[src/rtl/sync_ram_fifo_pkg.sv]
// Shared defaults and elaboration helpers for the single-clock RAM FIFO.
// Holds only constants and a constant function; widths are derived per module.
package sync_ram_fifo_pkg;

    localparam int FIFO_DEF_DATA_WIDTH = 8;
    localparam int FIFO_DEF_DEPTH      = 256;
    localparam int FIFO_AFULL_MARGIN   = 4;
    localparam int FIFO_DEF_AEMPTY_LVL = 4;
    localparam int FIFO_MIN_DEPTH      = 4;

    function automatic bit is_pow2(input int v);
        return (v > 0) && ((v & (v - 1)) == 0);
    endfunction

endpackage

[src/rtl/sync_ram_fifo_mem.sv]
// Storage for sync_ram_fifo: one write port, one registered read port.
// The array itself has no reset; only the read register clears.
module fifo_mem #(
    parameter int DATA_WIDTH = 8,
    parameter int DEPTH      = 256
) (
    input  logic                     clk,
    input  logic                     rst,
    input  logic                     we,
    input  logic [$clog2(DEPTH)-1:0] waddr,
    input  logic [DATA_WIDTH-1:0]    wdata,
    input  logic                     re,
    input  logic [$clog2(DEPTH)-1:0] raddr,
    output logic [DATA_WIDTH-1:0]    rdata
);

    logic [DATA_WIDTH-1:0] mem [DEPTH];
    logic [DATA_WIDTH-1:0] rdata_q;
    logic [DATA_WIDTH-1:0] rdata_d;

    always_ff @(posedge clk) begin
        if (we) begin
            mem[waddr] <= wdata;
        end
    end

    // Read register holds its value unless a read is accepted.
    always_comb begin
        rdata_d = rdata_q;
        if (re) begin
            rdata_d = mem[raddr];
        end
    end

    always_ff @(posedge clk) begin
        if (rst) begin
            rdata_q <= '0;
        end else begin
            rdata_q <= rdata_d;
        end
    end

    assign rdata = rdata_q;

endmodule

[src/rtl/sync_ram_fifo.sv]
// Single-clock FIFO over a registered-read RAM with wrap-bit pointers.
// Define FIFO_ALMOST_EN to add the almost_full / almost_empty ports.
module sync_ram_fifo
    import sync_ram_fifo_pkg::*;
#(
    parameter int DATA_WIDTH = FIFO_DEF_DATA_WIDTH,
    parameter int DEPTH      = FIFO_DEF_DEPTH,
    parameter int AFULL_LVL  = DEPTH - FIFO_AFULL_MARGIN,
    parameter int AEMPTY_LVL = FIFO_DEF_AEMPTY_LVL
) (
    input  logic                       clk,
    input  logic                       rst,
    input  logic                       wr_en,
    input  logic [DATA_WIDTH-1:0]      data_in,
    input  logic                       rd_en,
    output logic [DATA_WIDTH-1:0]      data_out,
    output logic                       full,
    output logic                       empty,
    output logic [$clog2(DEPTH):0]     count,
    output logic                       overflow,
    output logic                       underflow
`ifdef FIFO_ALMOST_EN
    ,
    output logic                       almost_full,
    output logic                       almost_empty
`endif
);

    localparam int AW = $clog2(DEPTH);
    localparam int PW = AW + 1;

    if (!is_pow2(DEPTH) || DEPTH < FIFO_MIN_DEPTH ||
        AFULL_LVL < 0 || AFULL_LVL > DEPTH ||
        AEMPTY_LVL < 0 || AEMPTY_LVL > DEPTH) begin : g_bad_cfg
        $error("sync_ram_fifo: illegal DEPTH or threshold");
    end

    logic [PW-1:0] wr_ptr_q;
    logic [PW-1:0] wr_ptr_d;
    logic [PW-1:0] rd_ptr_q;
    logic [PW-1:0] rd_ptr_d;
    logic          overflow_q;
    logic          overflow_d;
    logic          underflow_q;
    logic          underflow_d;
    logic          wr_ok;
    logic          rd_ok;

    // Flags come only from registered pointers, never from the requests.
    always_comb begin
        empty = (wr_ptr_q == rd_ptr_q);
        full  = (wr_ptr_q[AW-1:0] == rd_ptr_q[AW-1:0]) &&
                (wr_ptr_q[AW] != rd_ptr_q[AW]);
        count = wr_ptr_q - rd_ptr_q;
    end

    always_comb begin
        wr_ok       = wr_en && !full;
        rd_ok       = rd_en && !empty;
        wr_ptr_d    = wr_ptr_q + {{AW{1'b0}}, wr_ok};
        rd_ptr_d    = rd_ptr_q + {{AW{1'b0}}, rd_ok};
        overflow_d  = wr_en && full;
        underflow_d = rd_en && empty;
    end

    always_ff @(posedge clk) begin
        if (rst) begin
            wr_ptr_q    <= '0;
            rd_ptr_q    <= '0;
            overflow_q  <= 1'b0;
            underflow_q <= 1'b0;
        end else begin
            wr_ptr_q    <= wr_ptr_d;
            rd_ptr_q    <= rd_ptr_d;
            overflow_q  <= overflow_d;
            underflow_q <= underflow_d;
        end
    end

    assign overflow  = overflow_q;
    assign underflow = underflow_q;

`ifdef FIFO_ALMOST_EN
    always_comb begin
        almost_full  = (count >= PW'(AFULL_LVL));
        almost_empty = (count <= PW'(AEMPTY_LVL));
    end
`endif

    fifo_mem #(
        .DATA_WIDTH (DATA_WIDTH),
        .DEPTH      (DEPTH)
    ) u_mem (
        .clk   (clk),
        .rst   (rst),
        .we    (wr_ok && !rst),
        .waddr (wr_ptr_q[AW-1:0]),
        .wdata (data_in),
        .re    (rd_ok),
        .raddr (rd_ptr_q[AW-1:0]),
        .rdata (data_out)
    );

endmodule

[config.mk]
export PLATFORM = asap7
export DESIGN_NAME = sync_ram_fifo
export DESIGN_NICKNAME = d
export VERILOG_FILES = /design/src/rtl/sync_ram_fifo_pkg.sv /design/src/rtl/sync_ram_fifo_mem.sv /design/src/rtl/sync_ram_fifo.sv
export SDC_FILE = /design/constraint.sdc
export NUM_CORES = 2
export LEC_CHECK = 0
export BUFFER_PORTS_ARGS = -buffer_cell BUFx3_ASAP7_75t_R
export CAP_MARGIN = 20
export CELL_PAD_IN_SITES_DETAIL_PLACEMENT = 0
export CELL_PAD_IN_SITES_GLOBAL_PLACEMENT = 1
export CORE_MARGIN = 1.5
export CORE_UTILIZATION = 47
export CORNER = TC
export CTS_BUF_LIST = BUFx4_ASAP7_75t_R BUFx8_ASAP7_75t_R
export DETAILED_ROUTE_END_ITERATION = 10
export GPL_ROUTABILITY_DRIVEN = 1
export HOLD_SLACK_MARGIN = 8.0
export PLACE_DENSITY = 0.88
export SLEW_MARGIN = 20
export SYNTH_ARGS = -nofsm -noshare
export SYNTH_HDL_FRONTEND = slang
export SYNTH_SLANG_ARGS = --single-unit
[constraint.sdc]
# times in ps, capacitances in fF
create_clock -name clk -period 690 [get_ports clk]
set_input_delay 138 -clock clk [delete_from_list [all_inputs] [get_ports clk]]
set_output_delay 138 -clock clk [all_outputs]
set_load 1 [all_outputs]
==> results.py <==
metrics = {
    "clock_tree": {
        "numCtsBuffers": 240,
        "h-tree-depth": 4,
        "cts_sinks": 2076,
        "clk_pin_slew_worst_paths_ps": 18,
        "cts_buffer_depth": 4,
        "cts_tree": "built",
        "cts-root-buf": "BUFx8",
        "clk_latency_ps": 137,
    },
    "timing": {
        "tightest_slew_ps": 264,
        "slew_viol_final": 0,
        "hold_viol": 0,
        "fin_ws_ps": 3.88,
        "maxSlewHeadroom": 0.175,
        "final.min_clock_period_ps": 686,
        "period_share": 0.994,
        "max_freq_ghz": 1.46,
        "setup_viol": 0,
        "skew_ps": 17.7,
        "finalSetupTns_ps": 0,
    },
    "route": {
        "wl_um": 35700,
        "detail_route.vias_per_cell": 8.92,
        "detail-route-antenna-nets": 0,
        "drc_errors": 0,
        "m4WireLength_um": 4990,
        "wl_m2_um": 12800,
        "first_iter_violations": 2608,
        "dr.pass1.iters": 7,
        "route.m3.wl_um": 17000,
        "avgRoutedWirePerCell_um": 3.19,
        "vias": 99800,
    },
    "floorplan": {
        "core_area_mm2": 0.00307,
        "dieWidth_um": 58.5,
        "rows": 205,
        "io_pins": 33,
        "die-area_mm2": 0.00343,
        "start_util": 0.472,
        "die_y_um": 58.5,
    },
    "yosys": {
        "synth_comb_area_leader": "compound AO/OA/AOI/OAI gates",
        "synth_area_leaders": "DFFHQNx1 (42%), NAND2x1 (12%), OA21x2 (12%), AO21x1 (5.5%), BUFx2 (4.1%)",
        "avgSynthCellArea_um2": 0.132,
        "yosysWarnings": 1,
        "syn_inst": 11000,
        "synth_top_cell_by_area": "DFFHQNx1",
        "ys_types": 42,
        "synth_adder_area_share": 0.000734,
        "yosysTopAreaCellShare": 0.417,
        "synth-simple-area-share": 0.214,
        "syn-num-nets": 11000,
        "ys_seq_elements": 2076,
        "synth_compound_area_frac": 0.288,
        "synth_area_mm2": 0.00145,
        "synth_top_flop_cell": "DFFHQNx1",
        "synth_seq_area_share": 0.417,
        "synthArstFlopShare": 0,
        "synthXorXnorAreaFrac": 0.00344,
        "synth.most_common_cell": "DFFHQNx1",
        "netlist_top_cells_count": "DFFHQNx1 (2076), NAND2x1 (1984), OA21x2 (1653)",
    },
    "finish": {
        "drive_gt1_frac": 0.338,
        "final_net_count": 10400,
        "multiInputGateArea_um2": 735,
        "fill_cells": 14100,
        "seq_area_um2": 606,
        "fin_util": 0.482,
        "area.growth.synth_to_final_pct": 2.13,
        "layout.cells.non_filler": 11200,
        "antenna_cells": 0,
    },
    "worst_setup_path": {
        "path_max_fanout": 82,
        "cp.arrival_ps": 548,
        "reg2reg_to": "u_mem.rdata[0]",
        "end_kind": "output port",
        "rr_startpoint": "rd_ptr_q[0]",
        "worst_setup_path_start_kind": "register",
        "startpoint": "rd_ptr_q[0]",
        "r2r_setup_slack_ps": 25,
        "rr_worst_depth": 9,
        "critPathKind": "register to output port",
        "worstPathRequired_ps": 552,
    },
    "placement": {
        "post-place-ws_ps": 80.2,
        "io_buffers": 32,
        "hpwlAfterDp_um": 21600,
        "place_inst": 10700,
        "routabilityCongestion": 0.603,
    },
    "worst_hold_path": {
        "hold_path_depth": 3,
        "min_path_type": "input port to register",
        "hold_end": "underflow",
        "min-delay-start": "rd_en",
    },
    "pwr": {
        "power_uw": 7850,
        "leakage_uw": 1.55,
        "cellPowerDensity_mw_per_mm2": 5300,
        "vdd_drop_max_v": 0.00234,
    },
    "grt": {
        "overflow": 0,
        "grt_use_total": 0.120,
        "grt_pass1_wl_um": 51900,
        "grt_max_degree": 143,
        "grt_pass1_vias": 85800,
    },
    "flow_run": {
        "cap_violations": 0,
    },
    "outcome": {
        "status": "finished, final reports clean",
    },
}
==> registers in the layout (all words and copies together), names as in the netlist <==
register,flops
overflow,1
rd_ptr_q,9
u_mem.mem,2048
u_mem.rdata,8
underflow,1
wr_ptr_q,9
==> per-stage QoR <==
stage	hold WS, ps	instance area (um2)
2_1_floorplan	62.7	1450
3_3_place_gp	64.1	1410
3_5_place_dp	63.9	1410
4_1_cts	16.9	1480
5_1_grt	20.2	1480
6_report	35.5	1480
==> how the worst max path moves through the flow <==
stage          depth (start not counted)              to
6_report                               6        count[1]
5_1_grt                                6        count[1]
4_1_cts                               10        count[8]
3_5_place_dp                           9  u_mem.rdata[4]
3_3_place_gp                           9  u_mem.rdata[5]
2_1_floorplan                         13        count[8]
==> routing by layer <==
| metal | track usage | up-vias | share of wire |
|---|---|---|---|
| M7 | 0 | - | 0 |
| M6 | 0.000342 | 0 | 0.00050 |
| M5 | 0.0193 | 12 | 0.024 |
| M4 | 0.0360 | 668 | 0.14 |
| M3 | 0.241 | 7269 | 0.48 |
| M2 | 0.288 | 55800 | 0.36 |
| M1 | - | 36100 | - |
==> cells in the final DEF (no fill, tap or decap), types with 20 or more instances in the layout <==
cell type,n
OA221x2,120
INVx1,547
INVx2,25
NAND2x2,94
NOR2x1,272
OR3x1,25
NAND2x1,1983
AND3x1,547
DFFHQNx1,2068
AO221x1,237
AND2x2,164
BUFx6f,72
OA21x2,1653
OA211x2,409
BUFx8,320
OA33x2,34
BUFx3,124
OAI21x1,251
OR2x2,370
AOI211x1,134
AO21x1,909
XNOR2x2,20
BUFx4,80
==> power breakdown <==
group | internal [uW] | switching, uW | total, uW
Sequential | 3610 | 15.0 | 3620
Combinational | 493 | 645 | 1140
Clock | 1770 | 1310 | 3080
==> kinds of logic after synthesis <==
kind of cell	count (synthesis)
adder cells (fa/ha/maj)	7
AO/OA/AOI/OAI	3758
XOR/XNOR	31
buffers and inverters	1618
AND/OR/NAND/NOR	3483
flip-flops	2076
==> worst max-delay path, cell delays in order, from the launching register on <==
cell and delay [ps]:
DFFHQNx3 76, BUFx10 35, CKINVDCx12 51, NAND2x2 38
FAx1 69, INVx1 19, BUFx3 20
==> area by class of cell <==
type	instances	share of cell area
well taps	617	0.0121
multi-input cells	7279	0.496
repair buffers	228	0.0202
inverters	554	0.0167
clock inverters	39	0.00273
clock buffers	398	0.0431
flip-flops and latches	2076	0.409
==> what timing repair did <==
item                                   in CTS  in global routing
pin swaps                                   0                  1
endpoints found under the hold margin       2                  0
gates cloned                                0                  0
setup endpoints to repair                   3                  1
resized for setup                           4                  2
setup buffers                               5                  0
hold buffers                                2                  0
(Power assumes the default switching activity.)
